[config.mk]
export PLATFORM = asap7
export DESIGN_NAME = spi_cmd_sequencer
export DESIGN_NICKNAME = d
export VERILOG_FILES = /design/src/rtl/spi_cmd_sequencer.sv
export SDC_FILE = /design/constraint.sdc
export NUM_CORES = 1
export LEC_CHECK = 0
export BUFFER_PORTS_ARGS = -buffer_cell BUFx2_ASAP7_75t_R
export CORE_MARGIN = 1
export CORE_UTILIZATION = 54
export CORNER = BC
export CTS_BUF_LIST = BUFx16f_ASAP7_75t_R
export DETAILED_ROUTE_END_ITERATION = 10
export PLACE_DENSITY = 0.83
export SETUP_SLACK_MARGIN = 10.0
export SYNTH_ARGS = -nofsm -noshare
export SYNTH_HDL_FRONTEND = slang
export SYNTH_SLANG_ARGS = --single-unit
[constraint.sdc]
# times in ps, capacitances in fF
create_clock -name SCK -period 255 [get_ports SCK]
set_clock_uncertainty 20 [all_clocks]
set_input_delay 51 -clock SCK [delete_from_list [all_inputs] [get_ports SCK]]
set_output_delay 51 -clock SCK [all_outputs]
set_load 0.5 [all_outputs]
[src/rtl/spi_cmd_sequencer.sv]
// spi_cmd_sequencer: command sequencer behind an SPI slave shift register.
// It decodes a command byte per frame and then loads the RAM address
// register, bursts writes, streams reads, or returns the status byte.
//
// Handshake: rx_valid is a one-cycle strobe that qualifies rx_byte and is
// honoured only while SSB=0. tx_load, ram_we and ram_re are registered
// one-cycle strobes. ram_rdata is taken one cycle after the ram_re cycle.
// tx_byte holds its value between tx_load strobes.
module spi_cmd_sequencer #(
  parameter int ADDR_W = 8,
  parameter int DATA_W = 8
) (
  input  logic              SCK,
  input  logic              reset,
  input  logic              SSB,
  input  logic [7:0]        rx_byte,
  input  logic              rx_valid,
  output logic [7:0]        tx_byte,
  output logic              tx_load,
  output logic [ADDR_W-1:0] ram_addr,
  output logic [DATA_W-1:0] ram_wdata,
  output logic              ram_we,
  output logic              ram_re,
  input  logic [DATA_W-1:0] ram_rdata,
  output logic              busy,
  output logic [2:0]        state_dbg
);

  typedef enum logic [2:0] {
    S_IDLE      = 3'd0,
    S_CMD       = 3'd1,
    S_ADDR      = 3'd2,
    S_WR        = 3'd3,
    S_RD_FETCH  = 3'd4,
    S_RD_STREAM = 3'd5,
    S_STAT      = 3'd6,
    S_IGNORE    = 3'd7
  } state_t;

  state_t            state, state_n;
  // Cycles spent in the current state, saturating at 3. RD_FETCH uses it
  // for the issue/wait/capture steps. STAT uses it to send only once.
  logic [1:0]        ph, ph_n;

  logic [ADDR_W-1:0] ar;
  logic              st_wrap;
  logic              st_illegal;
  logic [7:0]        status_byte;

  logic              we_n, re_n, load_n;
  logic [7:0]        tx_n;
  logic [DATA_W-1:0] wdata_n;
  logic              ar_load, rd_inc, ar_inc, stat_clr, ill_set;

  assign busy        = (state != S_IDLE);
  assign state_dbg   = state;
  assign ram_addr    = ar;
  assign status_byte = {5'b00000, st_illegal, st_wrap, busy};
  // A committed write advances AR in its own strobe cycle, so the burst
  // continues even if the frame closes in that same cycle.
  assign ar_inc      = ram_we | rd_inc;

  // State register and in-state cycle counter
  always_ff @(posedge SCK) begin
    if (reset) begin
      state <= S_IDLE;
      ph    <= 2'd0;
    end else begin
      state <= state_n;
      ph    <= ph_n;
    end
  end

  // Next-state logic. A closed frame always wins and returns to IDLE.
  always_comb begin
    state_n = state;
    if (state != S_IDLE && SSB) begin
      state_n = S_IDLE;
    end else begin
      case (state)
        S_IDLE:      if (!SSB) state_n = S_CMD;
        S_CMD: begin
          if (rx_valid) begin
            case (rx_byte[3:0])
              4'h1:    state_n = S_ADDR;
              4'h2:    state_n = S_WR;
              4'h3:    state_n = S_RD_FETCH;
              4'h5:    state_n = S_STAT;
              default: state_n = S_IGNORE;
            endcase
          end
        end
        S_ADDR:      if (rx_valid) state_n = S_IGNORE;
        S_WR:        state_n = S_WR;
        S_RD_FETCH:  if (ph == 2'd2) state_n = S_RD_STREAM;
        S_RD_STREAM: if (rx_valid) state_n = S_RD_FETCH;
        S_STAT:      state_n = S_STAT;
        S_IGNORE:    state_n = S_IGNORE;
        default:     state_n = S_IDLE;
      endcase
    end
    if (state_n != state) ph_n = 2'd0;
    else if (ph != 2'd3)  ph_n = ph + 2'd1;
    else                  ph_n = ph;
  end

  // Output/datapath decisions. Nothing is issued while SSB=1.
  always_comb begin
    we_n     = 1'b0;
    re_n     = 1'b0;
    load_n   = 1'b0;
    tx_n     = tx_byte;
    wdata_n  = ram_wdata;
    ar_load  = 1'b0;
    rd_inc   = 1'b0;
    stat_clr = 1'b0;
    ill_set  = 1'b0;
    if (!SSB) begin
      case (state)
        S_CMD: begin
          if (rx_valid && rx_byte[3:0] != 4'h1 && rx_byte[3:0] != 4'h2 &&
              rx_byte[3:0] != 4'h3 && rx_byte[3:0] != 4'h5)
            ill_set = 1'b1;
        end
        S_ADDR: begin
          if (rx_valid) ar_load = 1'b1;
        end
        S_WR: begin
          if (rx_valid) begin
            we_n    = 1'b1;
            wdata_n = DATA_W'(rx_byte);
          end
        end
        S_RD_FETCH: begin
          if (ph == 2'd0) re_n = 1'b1;
          if (ph == 2'd2) begin
            tx_n   = 8'(ram_rdata);
            load_n = 1'b1;
            rd_inc = 1'b1;
          end
        end
        S_STAT: begin
          if (ph == 2'd0) begin
            tx_n     = status_byte;
            load_n   = 1'b1;
            stat_clr = 1'b1;
          end
        end
        default: ;
      endcase
    end
  end

  // Registered strobes, address register and sticky status bits
  always_ff @(posedge SCK) begin
    if (reset) begin
      ar         <= '0;
      st_wrap    <= 1'b0;
      st_illegal <= 1'b0;
      tx_byte    <= 8'h00;
      tx_load    <= 1'b0;
      ram_we     <= 1'b0;
      ram_re     <= 1'b0;
      ram_wdata  <= '0;
    end else begin
      ram_we    <= we_n;
      ram_re    <= re_n;
      tx_load   <= load_n;
      tx_byte   <= tx_n;
      ram_wdata <= wdata_n;
      if (ar_load)     ar <= ADDR_W'(rx_byte);
      else if (ar_inc) ar <= ar + ADDR_W'(1);
      if (stat_clr) begin
        st_wrap    <= 1'b0;
        st_illegal <= 1'b0;
      end
      if (!ar_load && ar_inc && (&ar)) st_wrap <= 1'b1;
      if (ill_set) st_illegal <= 1'b1;
    end
  end

endmodule

==> results.sh, run 1 <==
export IMPL_run_status="complete, no violations"
export IMPL_clockBufferDepth=2
export IMPL_wl_m3_um=249
export IMPL_min_period_ps=224
export IMPL_worstPathArrival_ps=153
export IMPL_syn_inst=220
export IMPL_worst_path_max_delay_cell="DFFHQNx1"
export IMPL_min_from="rx_byte[7]"
export IMPL_slew_viol_final=0
export IMPL_yosys_register_bits=34
export IMPL_cp_required_ps=184
export IMPL_p_leak_nw=21.8
export IMPL_drive_gt1_frac=0.400
export IMPL_pre_cts_ws_ps=30.7
export IMPL_total_power_mw=0.578
export IMPL_seq_area_frac_synth=0.367
export IMPL_critPathLaunchType="register"
export IMPL_r2r_cells=6
export IMPL_r2r_start="state_dbg[0]$_SDFF_PP0_"
export IMPL_postCtsSetupBuffers=0
export IMPL_wl_per_cell_um=1.62
export IMPL_synth_cell_type_count=32
export IMPL_drt_pass1_iter_count=5
export IMPL_io_pins=51
export IMPL_dp_hpwl_um=393
export IMPL_dieWidth_um=9.08
export IMPL_netlist_area_um2=27.0
export IMPL_worst_setup_path_type="reg -> out"
export IMPL_fin_area_um2=33.4
export IMPL_viasPerCell=6.54
export IMPL_cp_num_buf_inv=2
export IMPL_hold_viol=0
export IMPL_placed_area_um2=31.4
export IMPL_grt_pass1_vias=1979
export IMPL_rsz0062_at_grt="no"
export IMPL_grt_pass1_wl_um=847
export IMPL_cts_tree="done"
export IMPL_min_path_type="in -> reg"
export IMPL_via_count=2094
export IMPL_rows=25
export IMPL_tightest_slew_ps=96.3
export IMPL_worstPathMaxFanout=10
export IMPL_final_cells=320
export IMPL_ir_worst_vdd_v=0.00462
export IMPL_cp_end_kind="output port"
export IMPL_cts_root_buf="BUFx16f"
export IMPL_timing_hold_ws_ps=17.8
export IMPL_wl_m2_um=182
export IMPL_antenna_cells=0
export IMPL_ys_warnings_count=1
export IMPL_numCtsBuffers=5
export IMPL_setup_slack_ps=30.7
export IMPL_dp_cells=312
export IMPL_start_util=0.570
export IMPL_power_density_nw_per_um2=17300
export IMPL_track_usage=0.0820
export IMPL_overflow=0
export IMPL_r2r_end="st_illegal$_SDFFE_PP0P_"
export IMPL_io_buffer_count=50
export IMPL_synthToLayoutAreaGrowth_pct=23.6
export IMPL_m4WireLength_um=53
export IMPL_ant_nets=0
export IMPL_fin_crit_sh=0.879
export IMPL_clock_sinks=34
export IMPL_fmax_ghz=4.46
export IMPL_worstSetupEndpoint="busy"
export IMPL_setup_viol=0
export IMPL_rrSetupSlack_ps=38
export IMPL_cp_depth=3
export IMPL_core_area_um2=47.4
export IMPL_critPathMaxStageDelay_ps=58
export IMPL_utilization=0.705
export IMPL_drt_initial_drc_count=67
export IMPL_wl_um=517
export IMPL_syn_nets=240
export IMPL_postSynth_asyncResetShare=0
export IMPL_fin_setup_tns_ps=0
export IMPL_critPathLaunch="state_dbg[2]$_SDFF_PP0_"
export IMPL_die_area_um2=82.4
export IMPL_synth_ff_type="DFFHQNx1"
export IMPL_slew_headroom=0.699
export IMPL_h_tree_depth=2
export IMPL_post_synth_cell_area_avg_um2=0.123
export IMPL_grt_max_degree=22
export IMPL_gp_congestion=0.508
export IMPL_clk_latency_ps=31
export IMPL_cp_top_family="flip-flops"
export IMPL_clk_pin_slew_ps=8
export IMPL_final_nets=289
export IMPL_postCtsHoldBufs=0
export IMPL_max_cap_violations=0
export IMPL_cts_repair_resize_count=0
export IMPL_die_h_um=9.08
export IMPL_drc=0
export IMPL_crit_chain="INVx1, OR3x1, BUFx2"
-- tightest hold or removal path, delay by kind of cell --
| kind | cells | cell delay, ps |
|---|---|---|
| AO/OA/AOI/OAI | 2 | 15 |
| buffers and inverters | 1 | 12 |
-- cells in the mapped netlist, types with 9 or more instances --
cell,number,area [µm²]
INVx1,35,1.53
DFFHQNx1,34,9.91
AND3x1,15,1.31
OA211x2,15,1.75
NAND2x1,13,1.14
NOR2x1,12,1.05
OA21x2,12,1.22
OR3x1,11,0.962
AO21x1,10,0.875
AOI21x1,9,1.05
BUFx2,9,0.656
-- state kept, by name, summed over array words and instances, names as in the netlist --
signal,cells
tx_load,1
ram_wdata,8
st_wrap,1
ram_addr,8
state_dbg,3
ram_we,1
tx_byte,8
st_illegal,1
ram_re,1
ph,2
-- where the power goes --
| part | switching (mW) | internal (mW) |
|---|---|---|
| registers | 0.00571 | 0.209 |
| logic | 0.0282 | 0.0274 |
| clock network | 0.0920 | 0.216 |
-- routing by layer --
layer	track usage	part of all wire	vias up
M5	0.0373	0.060	0
M4	0.0341	0.10	39
M7	0	0	-
M1	-	-	834
M2	0.169	0.35	1094
M6	0	0	0
M3	0.161	0.48	127
-- worst min path at each step --
stage	cells past startpoint	end
after floorplan	1	tx_byte[1]$_SDFFE_PP0P_
after global placement	1	tx_byte[0]$_SDFFE_PP0P_
after detailed placement	1	tx_byte[1]$_SDFFE_PP0P_
after CTS	3	ram_addr[7]$_SDFFE_PP0P_
after global routing	3	ram_addr[7]$_SDFFE_PP0P_
final	3	ram_addr[7]$_SDFFE_PP0P_
-- area by class of cell --
type | instances | area (µm²)
Timing Repair Buffer | 57 | 4.26
Fill cell | 272 | 14.0
Multi-Input combinational cell | 133 | 14.0
Inverter | 38 | 1.71
Tap cell | 50 | 1.46
Sequential cell | 34 | 9.91
Clock buffer | 6 | 1.92
Clock inverter | 2 | 0.117
-- cells in the final DEF (no fill, tap or decap) --
| cell | synthesis | routed |
|---|---|---|
| BUFx2 | 9 | 50 |
| INVx1 | 35 | 35 |
| DFFHQNx1 | 34 | 34 |
| OA211x2 | 15 | 15 |
| AND3x1 | 15 | 15 |
| NAND2x1 | 13 | 13 |
| OA21x2 | 12 | 12 |
| NOR2x1 | 12 | 12 |
| OR3x1 | 11 | 11 |
| AO21x1 | 10 | 10 |
| AOI21x1 | 9 | 9 |
| BUFx3 | 2 | 7 |
| BUFx16f | 0 | 6 |
| INVx2 | 3 | 5 |
| OR4x1 | 5 | 5 |
| OR2x2 | 5 | 5 |
| XNOR2x1 | 4 | 4 |
| AND5x1 | 3 | 3 |
| AND4x1 | 3 | 3 |
| AOI211x1 | 3 | 3 |
| XNOR2x2 | 2 | 2 |
| NOR3x1 | 2 | 2 |
| NAND2x2 | 1 | 1 |
| OR5x1 | 1 | 1 |
| OA31x2 | 1 | 1 |
| OR4x2 | 1 | 1 |
| AOI22x1 | 1 | 1 |
| OA33x2 | 1 | 1 |
| AND2x2 | 1 | 1 |
| OAI21x1 | 1 | 1 |
| OR3x2 | 1 | 1 |
-- cells by family (layout without fill, tap and decap cells) --
| family | count (synthesis) | in the layout | share of synthesized area |
|---|---|---|---|
| AND/OR/NAND/NOR | 74 | 74 | 0.257 |
| flip-flops | 34 | 34 | 0.367 |
| buffers and inverters | 53 | 103 | 0.114 |
| XOR/XNOR | 6 | 6 | 0.0378 |
| AO/OA/AOI/OAI | 53 | 53 | 0.224 |
Power figures use the tool's default switching activity.
==> run 2, diff against run 1 <==
--- a/config.mk
+++ b/config.mk
@@ -6,12 +6,14 @@
 export NUM_CORES = 1
 export LEC_CHECK = 0
 export BUFFER_PORTS_ARGS = -buffer_cell BUFx2_ASAP7_75t_R
+export CORE_ASPECT_RATIO = 1.1
 export CORE_MARGIN = 1
 export CORE_UTILIZATION = 54
 export CORNER = BC
 export CTS_BUF_LIST = BUFx16f_ASAP7_75t_R
 export DETAILED_ROUTE_END_ITERATION = 10
 export PLACE_DENSITY = 0.83
+export REMOVE_ABC_BUFFERS = 1
 export SETUP_SLACK_MARGIN = 10.0
 export SYNTH_ARGS = -nofsm -noshare
 export SYNTH_HDL_FRONTEND = slang
==> results.sh, run 2 (same netlist as run 1, synthesis figures left out) <==
export IMPL_clock_sinks=34
export IMPL_rows=27
export IMPL_fin_crit_sh=0.900
export IMPL_viasPerCell=6.34
export IMPL_run_status="complete, no violations"
export IMPL_clk_pin_slew_ps=8
export IMPL_min_path_type="in -> reg"
export IMPL_cts_tree="done"
export IMPL_postCtsSetupBuffers=0
export IMPL_dp_hpwl_um=371
export IMPL_die_h_um=9.42
export IMPL_wl_um=524
export IMPL_total_power_mw=0.581
export IMPL_ant_nets=0
export IMPL_hold_viol=0
export IMPL_rsz0062_at_grt="no"
export IMPL_netSwitchingPower_mw=0.129
export IMPL_p_leak_nw=21.8
export IMPL_fin_setup_tns_ps=0
export IMPL_clockBufferDepth=2
export IMPL_critPathLaunchType="register"
export IMPL_p_comb_frac=0.094
export IMPL_grt_pass1_vias=1971
export IMPL_drc=0
export IMPL_crit_chain="XNOR2x1, OR3x1, NOR2x1, OA211x2, AOI211x1"
export IMPL_numCtsBuffers=5
export IMPL_core_area_um2=48.8
export IMPL_grt_max_degree=21
export IMPL_cp_required_ps=254
export IMPL_grt_pass1_wl_um=861
export IMPL_final_cell_mix="50 x BUFx2, 35 x INVx1, 34 x DFFHQNx1, 15 x OA211x2, 15 x AND3x1"
export IMPL_drt_initial_drc_count=77
export IMPL_postCtsHoldBufs=0
export IMPL_worstPathMaxFanout=14
export IMPL_h_tree_depth=2
export IMPL_die_area_um2=82.4
export IMPL_final_cells=323
export IMPL_dp_cells=315
export IMPL_io_pins=51
export IMPL_slew_viol_final=0
export IMPL_cts_repair_resize_count=0
export IMPL_io_buffer_count=50
export IMPL_cts_root_buf="BUFx16f"
export IMPL_overflow=0
export IMPL_p_clk_frac=0.535
export IMPL_via_count=2048
export IMPL_track_usage=0.0808
export IMPL_slew_headroom=0.707
export IMPL_critPathMaxStageDelay_ps=61
export IMPL_power_density_nw_per_um2=17400
export IMPL_wl_per_cell_um=1.62
export IMPL_setup_viol=0
export IMPL_fmax_ghz=4.36
export IMPL_cp_end_kind="register"
export IMPL_synthToLayoutAreaGrowth_pct=23.7
export IMPL_min_period_ps=230
export IMPL_dieWidth_um=8.75
export IMPL_antenna_cells=0
export IMPL_tightest_slew_ps=93.9
export IMPL_clk_latency_ps=31
export IMPL_ir_worst_vdd_v=0.00493
export IMPL_final_nets=288
export IMPL_gp_congestion=0.514
export IMPL_drt_pass1_iter_count=4
export IMPL_worst_path_max_delay_cell="DFFHQNx1"
export IMPL_worst_setup_path_type="reg -> reg"
export IMPL_switching_share=0.222
export IMPL_pwr_share_seq=0.371
export IMPL_max_cap_violations=0
export IMPL_p_int_mw=0.452
export IMPL_start_util=0.554
export IMPL_drive_gt1_frac=0.398
export IMPL_layout_commonest_cell="BUFx2"
export IMPL_worstPathArrival_ps=228
[run 2: cell types whose count changed in the layout (fill, tap and decap cells not counted), sizes merged]
cell | previous run | this run
BUF | 63 | 62
[run 2: final timing paths]
kind / slack (ps) / depth (start not counted) / startpoint / end
hold reg to reg: 21 / 1 / tx_byte[0]$_SDFFE_PP0P_ / tx_byte[0]$_SDFFE_PP0P_
setup reg to reg: 25 / 5 / state_dbg[1]$_SDFF_PP0_ / tx_byte[2]$_SDFFE_PP0P_
hold / removal: 19 / 3 / rx_byte[7] / ram_addr[7]$_SDFFE_PP0P_
setup / recovery: 25 / 5 / state_dbg[1]$_SDFF_PP0_ / tx_byte[2]$_SDFFE_PP0P_
[run 2: power by group through the flow]
stage | logic, mW | clock network [mW] | registers (mW)
after floorplan | 0.0319 | 0 | 0.220
after global routing | 0.0569 | 0.319 | 0.215
after global placement | 0.0538 | 0 | 0.220
after detailed placement | 0.0540 | 0 | 0.220
final | 0.0548 | 0.311 | 0.216
after CTS | 0.0547 | 0.311 | 0.216
[run 2: layout make-up]
cell class	count	area, µm²
sequential	34	9.91
tap	54	1.57
clock inverter	2	0.117
clock buffer	6	1.92
timing repair buffer	56	4.17
multi-input combinational	133	14.0
inverter	38	1.71
fill	275	15.4
[run 2: worst max-delay path: cells and delay by family, from the launching register on]
family           cells  cell delay [ps]
AND/OR/NAND/NOR      2               50
XOR/XNOR             1               26
AO/OA/AOI/OAI        2               58
flip-flops           1               61
[run 2: stage by stage]
step | hold slack (ps) | util | setup slack [ps] | cell area [µm²]
detailed placement | 20.6 | 0.643 | 27.4 | 31.4
global placement | 20.3 | 0.643 | 29.3 | 31.4
CTS | 17.7 | 0.685 | 26.9 | 33.4
finish | 18.5 | 0.685 | 25.5 | 33.4
global route | 17.2 | 0.685 | 19.9 | 33.4
floorplan | 18.8 | - | 27.2 | 25.6
[run 2: per-layer routing]
| layer | track usage | routed length, µm | vias to the layer above |
|---|---|---|---|
| M1 | - | - | 831 |
| M2 | 0.163 | 185 | 1060 |
| M3 | 0.159 | 254 | 119 |
| M4 | 0.0275 | 46 | 38 |
| M5 | 0.0462 | 37 | 0 |
| M6 | 0 | 0 | 0 |
| M7 | 0 | 0 | - |
